**src/rtl/pgpmem_rdunpack_pkg.sv**
```systemverilog
// pgpmem_rdunpack_pkg: weight-memory element types and unpacker FSM states
package pgpmem_rdunpack_pkg;
  localparam int WEIGHTMEM_CLK_DIV = 2;
  typedef logic [15:0] PGP;
  typedef logic [WEIGHTMEM_CLK_DIV*16-1:0] PGP2;
  typedef enum logic [1:0] {IDLE, ISSUE, DRAIN} state_t;
endpackage

```
**src/rtl/pgpmem_rdunpack_fifo.sv**
```systemverilog
// pgpmem_rdunpack_fifo: small FIFO with combinational head and occupancy count
module pgpmem_rdunpack_fifo #(
  parameter type Q = logic,
  parameter int DEPTH = 16
) (
  input  logic                     clk,
  input  logic                     reset,
  input  logic                     wr,
  input  Q                         d,
  input  logic                     rd,
  output Q                         q,
  output logic                     empty,
  output logic [$clog2(DEPTH):0]   count
);
  localparam int PW = $clog2(DEPTH);
  Q mem [DEPTH];
  logic [PW-1:0] wp, rp;
  logic wr_en, rd_en;
  assign empty = count == '0;
  assign wr_en = wr & (count != (PW+1)'(DEPTH));
  assign rd_en = rd & !empty;
  assign q = mem[rp];
  always_ff @(posedge clk)
    if (wr_en) mem[wp] <= d;
  always_ff @(posedge clk) begin
    if (reset) begin
      wp <= '0;
      rp <= '0;
      count <= '0;
    end else begin
      if (wr_en) wp <= wp == PW'(DEPTH-1) ? '0 : wp + PW'(1);
      if (rd_en) rp <= rp == PW'(DEPTH-1) ? '0 : rp + PW'(1);
      count <= count + (PW+1)'(wr_en) - (PW+1)'(rd_en);
    end
  end
endmodule

```
**src/rtl/pgpmem_rdunpack.sv**
```systemverilog
// pgpmem_rdunpack: bursts wide-word SPRAM reads and unpacks them into a PGP element stream
module pgpmem_rdunpack
  import pgpmem_rdunpack_pkg::*;
#(
  parameter int DEPTH = 4096,
  parameter int RDLAT = 2,
  parameter int BUFDEPTH = 16
) (
  input  logic                                           clk,
  input  logic                                           reset,
  input  logic                                           start,
  input  logic [$clog2(DEPTH)-1:0]                       base_address,
  input  logic [$clog2(DEPTH):0]                         count,
  output logic                                           mem_rdreq,
  output logic [$clog2(DEPTH/WEIGHTMEM_CLK_DIV)-1:0]     mem_rdaddress,
  input  PGP2                                            mem_q,
  output PGP                                             q,
  output logic                                           q_valid,
  input  logic                                           q_ready,
  output logic                                           busy,
  output logic                                           done
);
  localparam int AW = $clog2(DEPTH);
  localparam int WAW = $clog2(DEPTH/WEIGHTMEM_CLK_DIV);
  localparam int CW = $clog2(BUFDEPTH) + 2;
  state_t state, state_nx;
  logic [WAW-1:0] rdaddr;
  logic [AW:0] remaining, words_left;
  logic [AW+1:0] wsum;
  logic parity, zero_done, launch, fire, last, pop;
  logic [RDLAT-1:0] dly;
  logic [CW-1:0] inflight;
  logic [$clog2(BUFDEPTH):0] fcount;
  logic empty;
  PGP2 head;
  assign launch = state == IDLE & start & count != '0;
  assign wsum = {1'b0, count} + (AW+2)'(base_address[0]) + (AW+2)'(1);
  assign fire = q_valid & q_ready;
  assign last = fire & remaining == (AW+1)'(1);
  // the second half of a word is always the last use of it, as is the final element of the burst
  assign pop = fire & (parity | remaining == (AW+1)'(1));
  assign mem_rdreq = state == ISSUE & words_left != '0 & (inflight + CW'(fcount)) < CW'(BUFDEPTH);
  assign mem_rdaddress = rdaddr;
  assign q_valid = !empty & remaining != '0;
  assign q = parity ? head[$bits(PGP)-1:0] : head[$bits(PGP2)-1:$bits(PGP)];
  assign busy = state != IDLE;
  assign done = zero_done | last;
  always_comb
    state_nx = launch ? ISSUE :
               last ? IDLE :
               (state == ISSUE && mem_rdreq && words_left == (AW+1)'(1)) ? DRAIN : state;
  always_ff @(posedge clk) begin
    if (reset) begin
      state <= IDLE;
      rdaddr <= '0;
      remaining <= '0;
      words_left <= '0;
      parity <= 1'b0;
      zero_done <= 1'b0;
      dly <= '0;
      inflight <= '0;
    end else begin
      state <= state_nx;
      zero_done <= state == IDLE & start & count == '0;
      dly <= RDLAT'({dly, mem_rdreq});
      inflight <= inflight + CW'(mem_rdreq) - CW'(dly[RDLAT-1]);
      if (launch) begin
        rdaddr <= base_address[AW-1:1];
        parity <= base_address[0];
        remaining <= count;
        words_left <= wsum[AW+1:1];
      end else begin
        if (mem_rdreq) begin
          rdaddr <= rdaddr == WAW'(DEPTH/WEIGHTMEM_CLK_DIV-1) ? '0 : rdaddr + WAW'(1);
          words_left <= words_left - (AW+1)'(1);
        end
        if (fire) begin
          remaining <= remaining - (AW+1)'(1);
          parity <= ~parity;
        end
      end
    end
  end
  pgpmem_rdunpack_fifo #(.Q(PGP2), .DEPTH(BUFDEPTH)) u_buf (
    .clk(clk),
    .reset(reset),
    .wr(dly[RDLAT-1]),
    .d(mem_q),
    .rd(pop),
    .q(head),
    .empty(empty),
    .count(fcount)
  );
endmodule

```
**config.mk**
```make
export PLATFORM = ihp-sg13g2
export DESIGN_NAME = pgpmem_rdunpack
export DESIGN_NICKNAME = d
export VERILOG_FILES = /design/src/rtl/pgpmem_rdunpack_pkg.sv /design/src/rtl/pgpmem_rdunpack_fifo.sv /design/src/rtl/pgpmem_rdunpack.sv
export SDC_FILE = /design/constraint.sdc
export NUM_CORES = 1
export LEC_CHECK = 0
export BUFFER_PORTS_ARGS = -buffer_cell sg13g2_buf_2
export CAP_MARGIN = 10
export CELL_PAD_IN_SITES_DETAIL_PLACEMENT = 1
export CELL_PAD_IN_SITES_GLOBAL_PLACEMENT = 1
export CORE_ASPECT_RATIO = 1.5
export CORE_UTILIZATION = 58
export CTS_CLUSTER_SIZE = 4
export DETAILED_ROUTE_END_ITERATION = 16
export PLACE_DENSITY = 0.95
export SETUP_SLACK_MARGIN = 0.3
export SLEW_MARGIN = 25
export SYNTH_ARGS = -nofsm -noshare
export SYNTH_HDL_FRONTEND = slang
export SYNTH_HIERARCHICAL = 1
export SYNTH_SLANG_ARGS = --single-unit
```
**constraint.sdc**
```tcl
create_clock -name clk -period 3.15 [get_ports clk]
set_clock_uncertainty 0.2 [all_clocks]
set_input_delay 0.4725 -clock clk [delete_from_list [all_inputs] [get_ports clk]]
set_output_delay 0.4725 -clock clk [all_outputs]
set_load 0.02 [all_outputs]
```
==> flow_summary.json, run 1 <==
{
  "slowest_delay_ps": 350,
  "cp.arrival_ps": 2080,
  "power_density_mw_per_mm2": 384.7,
  "cts_max_level": 5,
  "metal3_usage": 0.1938,
  "cts_inserted_buffers": 194,
  "num-nets-final": 3010,
  "maxSlewViolCount": 0,
  "drt_iter0_markers": 2108,
  "tightest_slew_ps": 927.0,
  "worstPathCellList": "buf_4, buf_1, mux4_1, a22oi_1, nand2_1, mux2_1, buf_2",
  "design.core.area_mm2": 0.09064,
  "synth_commonest_cells": "dfrbpq_1, mux2_1, mux4_1",
  "antenna_cells": 0,
  "register_area_mm2": 0.02832,
  "post-route-util": 0.7192,
  "rows": 97,
  "slew_headroom": 0.6303,
  "area_growth_pct": 22.27,
  "first_pass_iters": 6,
  "period_needed_ps": 2756,
  "reg2reg_from": "u_buf/wp[2]",
  "slowest_stage": "mux4_1",
  "dp_hpwl_um": 85040,
  "postSynthCellCount": 2040,
  "ir_drop_v": 0.01325,
  "portBuffers": 91,
  "drtAntennaViolNets": 0,
  "gp_congestion": 0.4860,
  "critPathKind": "flop to primary output",
  "multi_input_area_mm2": 0.02007,
  "critPathBufInv": 3,
  "synth_ff_type": "dfrbpq_1",
  "routed-via-count": 21933,
  "rrSetupSlack_ps": 450,
  "synth_area_leaders": "dfrbpq_1, mux2_1, mux4_1, buf_16, buf_8",
  "grt.busiest_layer": "Metal2",
  "yosysWarnings": 4,
  "cp_max_fo": 8,
  "hold_viol_final": 0,
  "grt_usage": 0.1615,
  "netlist_area_mm2": 0.05331,
  "cts_buffer_depth": 4,
  "drv_cap": 0,
  "synth_most_common_cell": "dfrbpq_1",
  "setup_tns_ps": 0,
  "ys_seq_area_frac": 0.5311,
  "hold_path_class": "flop to flop",
  "io_pins": 92,
  "grt_pass1_wl_um": 205700,
  "pre_cts_slack_ps": 648.7,
  "fin_crit_sh": 0.8749,
  "max_freq_ghz": 0.3628,
  "drc_errors": 0,
  "synth-seq-cells": 578,
  "die_x_um": 282.6,
  "endpoint_kind": "primary output",
  "die_y_um": 406.3,
  "insertion_delay_ps": 400,
  "fanout_violations": 1,
  "wl_per_cell_um": 48.42,
  "syn_area_per_cell_um2": 26.13,
  "grt_setup_unrepaired": "true",
  "initial_utilization": 0.5882,
  "power.leakage_nw": 1818,
  "dieArea_mm2": 0.1148,
  "grt_util_metal2": 0.4568,
  "n_fill_cell": 4559,
  "drive_gt1_frac": 0.1316,
  "tapCellCount": 0,
  "cp-start-kind": "flop",
  "grt_pass1_vias": 22215,
  "grt-ovfl-total": 0,
  "tritoncts": "done",
  "yosysTopAreaCell": "dfrbpq_1",
  "ys_types": 45,
  "hp-start": "dly[0]",
  "wl_um": 143500,
  "cp.required_ps": 2480,
  "holdBufCountCts": 0,
  "clkSinkCount": 578,
  "grt_use_metal4": 0.02700,
  "cts_root_buf": "buf_16",
  "finalSetupViolCount": 0,
  "vias_per_cell": 7.402,
  "worst_slack_ps": 394.0,
  "power.total_mw": 25.08,
  "grt_antenna_before_repair": 0,
  "place_area_mm2": 0.05560,
  "violations": "fanout limit",
  "grt_max_degree": 17,
  "synth_top_area_share": 0.5311,
  "clk_pin_slew_worst_paths_ps": 20,
  "crit_family": "buffers and inverters",
  "outcome": "complete, but fails checks",
  "finalInstanceArea_mm2": 0.06519
}
[power by group]
| part | internal (mW) | switching, mW | total (mW) |
|---|---|---|---|
| sequential | 10.4 | 0.200 | 10.6 |
| clock | 9.62 | 3.52 | 13.1 |
| combinational | 0.566 | 0.794 | 1.36 |
[through the flow]
step                cells  hold WS, ps
finish               2963        65.57
global placement     2749        55.05
global route         2963        30.35
detailed placement   2749        55.02
floorplan            2616        46.36
CTS                  2959        26.99
[cell type report]
type / instances / area share
sequential: 578 / 0.4344
multi-input combinational: 1207 / 0.3079
clock buffer: 209 / 0.1454
tie: 578 / 0.06435
timing repair buffer: 367 / 0.04526
inverter: 23 / 0.002589
clock inverter: 1 / 0.0001113
[sequential cells by signal, summed over array words and instances, names as in the netlist, named ones only]
signal and cells:
u_buf/rp 4, mem_rdaddress 11, state 2, remaining 13, dly 2, inflight 6, words_left 13, u_buf/mem 512
zero_done 1, u_buf/wp 4, parity 1, u_buf/count 5
[what timing repair did]
action	in CTS	in global routing
resized for setup	9	9
setup buffers	0	4
setup endpoints to repair	15	11
[cells by family after synthesis]
group,after synthesis,synth area share
flops,578,0.5311
other cells,2,0.0002723
compound gates,164,0.03143
simple gates,361,0.06558
mux,665,0.2743
buf+inv,253,0.09261
xor+xnor,17,0.004629
[cells in the final DEF (no fill, tap or decap), drive strengths merged, types with 11 or more instances in the layout]
master	count
a21oi	33
a22oi	74
and2	13
and3	15
buf	576
dfrbpq	578
inv	24
mux2	537
mux4	128
nand2	82
nand2b	11
nand3	34
nand4	21
nor2	56
nor2b	21
nor3	55
nor4	30
o21ai	46
tiehi	578
[per-layer routing]
metal   share of wire  routed length [µm]  vias to the layer above
Metal3           0.35               50010                     1354
Metal4          0.091               12990                       13
Metal1              -                   -                     9366
Metal2           0.56               80340                    11200
Metal5        0.00087                 125                        -
[worst paths after layout]
check | end | depth (start not counted)
max | q[13] | 7
min | dly[1] | 1
max reg2reg | u_buf/mem[4][17] | 7
min reg2reg | dly[1] | 1
No activity file was read; power rests on OpenSTA's default activity.
==> inputs of run 2 (changes only) <==
--- a/config.mk
+++ b/config.mk
@@ -5,12 +5,13 @@
 export SDC_FILE = /design/constraint.sdc
 export NUM_CORES = 1
 export LEC_CHECK = 0
+export ABC_AREA = 1
 export BUFFER_PORTS_ARGS = -buffer_cell sg13g2_buf_2
 export CAP_MARGIN = 10
 export CELL_PAD_IN_SITES_DETAIL_PLACEMENT = 1
 export CELL_PAD_IN_SITES_GLOBAL_PLACEMENT = 1
 export CORE_ASPECT_RATIO = 1.5
-export CORE_UTILIZATION = 58
+export CORE_UTILIZATION = 53
 export CTS_CLUSTER_SIZE = 4
 export DETAILED_ROUTE_END_ITERATION = 16
 export PLACE_DENSITY = 0.95
==> run 2 against run 1 <==
- combinational power increased by 40%
- critical endpoint is now state[0]
- highest routed layer unchanged
- hold slack improved by 5.7 ps
- worst setup slack got worse by 250 ps
- the run still ends with fanout limit unresolved
- largest power group unchanged
==> flow_summary.json, run 2 <==
{
  "cp-start-kind": "flop",
  "synth-seq-cells": 578,
  "synth_commonest_cells": "o21ai_1, nand2_1, dfrbpq_1",
  "pwr-share-seq": 0.389,
  "p_int_mw": 19.83,
  "portBuffers": 91,
  "cp.arrival_ps": 3070,
  "maxSlewViolCount": 0,
  "top_layer": "Metal5",
  "ff2ff_path_depth": 25,
  "hold_path_class": "flop to flop",
  "power.share.combinational": 0.075,
  "drv_cap": 0,
  "wl_metal2_um": 96920,
  "slew_headroom": 0.8166,
  "violations": "fanout limit",
  "path_common_cell": "buf_1",
  "grt_pass1_vias": 31934,
  "drc_errors": 0,
  "outcome": "complete, but fails checks",
  "rows": 101,
  "critPathBufInv": 17,
  "dp_hpwl_um": 101000,
  "wl_um": 219200,
  "power_density_mw_per_mm2": 376.6,
  "ys_seq_area_frac": 0.5425,
  "largestRegisters": "u_buf/mem x512, remaining x13, words_left x13",
  "design.core.area_mm2": 0.09767,
  "antenna_cells": 0,
  "synth_area_leaders": "dfrbpq_1, o21ai_1, nand2_1, nand3_1, a21oi_1",
  "hold_viol_final": 0,
  "yosysTopAreaCell": "dfrbpq_1",
  "gp_congestion": 0.5165,
  "holdPathStages": 1,
  "tightest_slew_ps": 459.8,
  "wl_per_cell_um": 49.56,
  "insertion_delay_ps": 410,
  "routed-via-count": 34738,
  "grt-ovfl-total": 0,
  "worst_slack_ps": 143.5,
  "crit_family": "buffers and inverters",
  "dr_wl_metal3_um": 75330,
  "cts_root_buf": "buf_16",
  "fin_cells": 4423,
  "tapCellCount": 0,
  "ys_types": 33,
  "grt_setup_unrepaired": "true",
  "ir_drop_v": 0.01363,
  "clkSinkCount": 578,
  "wl_metal4_um": 46110,
  "fanout_violations": 1,
  "cts_inserted_buffers": 194,
  "switching_power_mw": 5.594,
  "netlist_area_mm2": 0.05219,
  "clk_pin_slew_worst_paths_ps": 20,
  "grt_pass1_wl_um": 284700,
  "setup_tns_ps": 0,
  "placed_cells": 4182,
  "largest_reg_flops": 512,
  "drt_iter0_markers": 5458,
  "slowest_stage": "dfrbpq_1",
  "mostFrequentLayoutCells": "o21ai_1, nand2_1, tiehi, dfrbpq_1, buf_1",
  "pre_cts_slack_ps": 553.3,
  "grt_antenna_before_repair": 0,
  "critPathKind": "flop to flop",
  "dieArea_mm2": 0.1221,
  "vias_per_cell": 7.854,
  "cts_max_level": 5,
  "p_sw_frac": 0.2200,
  "initial_utilization": 0.5344,
  "yosysWarnings": 4,
  "clkPwrFrac": 0.536,
  "syn_area_per_cell_um2": 15.46,
  "endpoint_kind": "flop",
  "cts_buffer_depth": 4,
  "fin_crit_sh": 0.9544,
  "synth_top_area_share": 0.5425,
  "area_growth_pct": 29.36,
  "final_common_cell": "o21ai_1",
  "synth_ff_type": "dfrbpq_1",
  "path_depth": 25,
  "largest_register": "u_buf/mem",
  "drive_gt1_frac": 0.1042,
  "period_needed_ps": 3006,
  "cp_max_fo": 6,
  "num-nets-final": 4470,
  "slowest_delay_ps": 220,
  "cp.required_ps": 3220,
  "postSynthCellCount": 3375,
  "synth_most_common_cell": "o21ai_1",
  "drtAntennaViolNets": 0,
  "die_x_um": 291.2,
  "die_y_um": 419.3,
  "finalSetupViolCount": 0,
  "grt_usage": 0.2093,
  "power.leakage_nw": 1921,
  "io_pins": 92,
  "first_pass_iters": 5,
  "tritoncts": "done",
  "max_freq_ghz": 0.3326,
  "grt_max_degree": 17
}
[run 2: stage by stage]
stage               power, mW  hold WS [ps]    util  area (µm²)
floorplan               10.79         46.36       -       56370
global placement        11.27         50.16  0.5884       57470
detailed placement      11.37         54.35  0.5884       57470
CTS                     24.65         17.28  0.6866       67060
global route            25.76         17.45  0.6913       67520
finish                  25.43         71.22  0.6913       67520
[run 2: logic make-up (layout without fill, tap and decap cells)]
logic type / Yosys count / count (layout) / share of synthesized area
AO/OA/AOI/OAI: 1005 / 1005 / 0.1771
AND/OR/NAND/NOR: 1195 / 1195 / 0.1821
other: 2 / 578 / 0.0002781
multiplexers: 16 / 16 / 0.005562
flip-flops: 578 / 578 / 0.5425
buffers and inverters: 544 / 1016 / 0.08267
XOR/XNOR: 35 / 35 / 0.009734
[run 2: cell type report]
| type | count | area [µm²] |
|---|---|---|
| Inverter | 264 | 1471 |
| Clock inverter | 1 | 7.258 |
| Fill cell | 6134 | 30160 |
| Tie cell | 578 | 4195 |
| Sequential cell | 578 | 28320 |
| Multi-Input combinational cell | 2251 | 19600 |
| Clock buffer | 209 | 9480 |
| Timing Repair Buffer | 542 | 4440 |
[run 2: worst reg2reg max path, stage delays in order, from the launching register on]
cell      delay, ps
dfrbpq_1        220
nor2_1          160
nand3_1         180
nor2b_2         140
a21oi_1         140
nand2_2         120
inv_1           120
nand4_1         130
buf_1           100
buf_1            70
buf_1            80
buf_1            90
buf_1            70
buf_1            70
buf_1            70
buf_1            80
buf_1            70
buf_1            70
buf_1            80
buf_1            90
buf_1            80
buf_1            70
buf_1            60
buf_1            60
nand4_1         130
a21oi_1         110
[run 2: layer usage]
metal,GRT usage,vias up
Metal5,0,-
Metal4,0.07476,111
Metal3,0.2530,4409
Metal2,0.5464,17028
Metal1,-,13190
[run 2: final timing paths]
kind                start        to  slack [ps]
max          remaining[0]  state[0]         140
max reg2reg  remaining[0]  state[0]         140
min                dly[0]    dly[1]          70
min reg2reg        dly[0]    dly[1]          70
[run 2: timing repair]
action | CTS | global route
pin swaps | 1 | 10
setup buffers | 0 | 30
endpoints found under the setup margin | 16 | 26
hold buffers | 1 | 0
gates resized for setup | 38 | 79
cloned | 0 | 0
endpoints found under the hold margin | 2 | 0
[run 2: power by group through the flow]
stage	combinational [mW]	clock [mW]	sequential, mW
after floorplan	0.993	0	9.80
after global placement	1.42	0	9.85
after detailed placement	1.50	0	9.87
after CTS	1.64	13.2	9.85
after global routing	2.02	13.8	9.90
final	1.91	13.6	9.89
==> inputs of run 3 (changes only) <==
--- a/config.mk
+++ b/config.mk
@@ -11,10 +11,10 @@
 export CELL_PAD_IN_SITES_DETAIL_PLACEMENT = 1
 export CELL_PAD_IN_SITES_GLOBAL_PLACEMENT = 1
 export CORE_ASPECT_RATIO = 1.5
-export CORE_UTILIZATION = 53
+export CORE_UTILIZATION = 49
 export CTS_CLUSTER_SIZE = 4
 export DETAILED_ROUTE_END_ITERATION = 16
-export PLACE_DENSITY = 0.95
+export PLACE_DENSITY = 0.89
 export SETUP_SLACK_MARGIN = 0.3
 export SLEW_MARGIN = 25
 export SYNTH_ARGS = -nofsm -noshare
==> constraint.sdc (replaced) <==
create_clock -name clk -period 3.45 [get_ports clk]
set_clock_uncertainty 0.2 [all_clocks]
set_input_delay 0.5175 -clock clk [delete_from_list [all_inputs] [get_ports clk]]
set_output_delay 0.5175 -clock clk [all_outputs]
set_load 0.02 [all_outputs]
==> run 3 against run 2 <==
- the run still ends with fanout limit unresolved
- via count decreased by 7.3%
- sequential power decreased by 9.0%
- utilization is 5.8 points lower
- first-iteration DRC count is 26% lower
- hold slack lost 17 ps
- combinational power is 17% lower
- final cell count decreased by 1.0%
- count of clock-buffer cells in the layout unchanged
- register-to-register slack improved by 450 ps
- critical path depth fell by 14
- global-route usage down 3.5 points
- worst setup slack better by 210 ps
==> flow_summary.json, run 3 (synthesized netlist as in run 2, its figures left out) <==
{
  "outcome": "complete, but fails checks",
  "largest_reg_flops": 512,
  "period_needed_ps": 3098,
  "multi_input_area_mm2": 0.01955,
  "cp.arrival_ps": 2380,
  "insertion_delay_ps": 410,
  "maxSlewViolCount": 0,
  "design.core.area_mm2": 0.1055,
  "worstPathCellList": "inv_2, buf_8, buf_2, buf_1, buf_1, a21oi_1, a21oi_1, a22oi_1, o21ai_1, mux2_1, buf_2",
  "wl_per_cell_um": 43.20,
  "endpoint_kind": "primary output",
  "area_growth_pct": 28.13,
  "grt_max_degree": 17,
  "initial_utilization": 0.4945,
  "tritoncts": "done",
  "hold_path_class": "flop to flop",
  "rows": 105,
  "finalSetupViolCount": 0,
  "drv_cap": 0,
  "n_fill_cell": 6834,
  "final_common_cell": "o21ai_1",
  "largest_register": "u_buf/mem",
  "drtAntennaViolNets": 0,
  "power.leakage_nw": 2453,
  "dr_wl_metal3_um": 65650,
  "clk_pin_slew_worst_paths_ps": 20,
  "cts_root_buf": "buf_16",
  "grt_usage": 0.1741,
  "antenna_cells": 0,
  "gp_congestion": 0.5220,
  "first_pass_iters": 5,
  "critPathKind": "flop to primary output",
  "drt_iter0_markers": 4058,
  "routed-via-count": 32202,
  "grt_pass1_wl_um": 259200,
  "fin_cells": 4377,
  "cp.required_ps": 2730,
  "violations": "fanout limit",
  "largestRegisters": "u_buf/mem x512, remaining x13, words_left x13",
  "grt_pass1_vias": 30332,
  "slew_headroom": 0.7868,
  "wl_um": 189100,
  "io_pins": 92,
  "clkSinkCount": 578,
  "ir_drop_v": 0.01328,
  "slowest_stage": "dfrbpq_2",
  "tightest_slew_ps": 534.6,
  "portBuffers": 91,
  "max_freq_ghz": 0.3228,
  "hold_viol_final": 0,
  "power_density_mw_per_mm2": 342.4,
  "dp_hpwl_um": 91940,
  "cp-start-kind": "flop",
  "setup_tns_ps": 0,
  "cts_max_level": 5,
  "holdWs_ps": 53.73,
  "die_y_um": 434.7,
  "fin_crit_sh": 0.8979,
  "die_x_um": 301.5,
  "dieArea_mm2": 0.1311,
  "cts_inserted_buffers": 194,
  "drive_gt1_frac": 0.08682,
  "cp_max_fo": 8,
  "drc_errors": 0,
  "vias_per_cell": 7.357,
  "wl_metal4_um": 31650,
  "placed_cells": 4167,
  "mostFrequentLayoutCells": "o21ai_1, nand2_1, tiehi, dfrbpq_1, buf_1",
  "grt_setup_unrepaired": "true",
  "slowest_delay_ps": 240,
  "grt_antenna_before_repair": 0,
  "cts_buffer_depth": 4,
  "reg2reg_from": "u_buf/count[2]",
  "tapCellCount": 0,
  "num-nets-final": 4424,
  "grt-ovfl-total": 0,
  "holdBufCountCts": 0,
  "hp-start": "dly[0]",
  "wl_metal2_um": 91320,
  "fanout_violations": 1,
  "register_area_mm2": 0.02832
}
[run 3: changes by cell type in the layout (fill, tap and decap cells not counted), moves of 2 or more]
cell     previous run  this run
a21oi_1           222       224
a21oi_2             3         1
buf_1             349       368
buf_2             173       125
buf_4              14         2
buf_8               5         1
inv_4               4         2
mux2_1             11        16
mux2_2              5         0
nand2_1           713       720
nand2_2            20        13
[run 3: final cells by class]
| cell class | count | share of cell area |
|---|---|---|
| Sequential cell | 578 | 0.4235 |
| Multi-Input combinational cell | 2251 | 0.2924 |
| Clock buffer | 209 | 0.1418 |
| Tie cell | 578 | 0.06273 |
| Timing Repair Buffer | 496 | 0.05768 |
| Inverter | 264 | 0.02187 |
| Clock inverter | 1 | 0.0001085 |
[run 3: critical path: cells and delay by family, from the launching register on]
| kind | cells | cell delay (ps) |
|---|---|---|
| buffers and inverters | 6 | 1050 |
| AOI/OAI and AO/OA | 4 | 510 |
| DFF | 1 | 240 |
| muxes | 1 | 190 |
[run 3: metal layers]
layer | share of wire | track usage
Metal4 | 0.17 | 0.04081
Metal3 | 0.35 | 0.2135
Metal5 | 0.0025 | 0
Metal2 | 0.48 | 0.4688
[run 3: what timing repair did]
action                                 CTS  global route
setup endpoints to repair                7            18
setup buffers                            0             0
endpoints found under the hold margin    0             0
pin swaps                                1             1
gates resized for setup                 11            21
[run 3: power breakdown]
group | internal (mW) | switching [mW]
sequential | 8.79 | 0.202
clock | 8.79 | 3.53
combinational | 0.509 | 1.07
total | 18.1 | 4.80
[run 3: worst paths after layout]
path	end	slack (ps)	depth (start not counted)
setup / recovery	q[9]	350	11
setup reg to reg	u_buf/rp[3]	590	17
hold / removal	dly[1]	50	1
hold reg to reg	dly[1]	50	1
[run 3: through the flow]
step | worst slack (ps) | area [µm²] | power (mW) | utilization
floorplan | 1318 | 56370 | 9.855 | -
global placement | 749.2 | 57320 | 10.30 | 0.5431
detailed placement | 728.5 | 57320 | 10.36 | 0.5431
CTS | 275.0 | 66830 | 22.35 | 0.6332
global route | 258.6 | 66870 | 23.28 | 0.6336
finish | 352.3 | 66870 | 22.90 | 0.6336
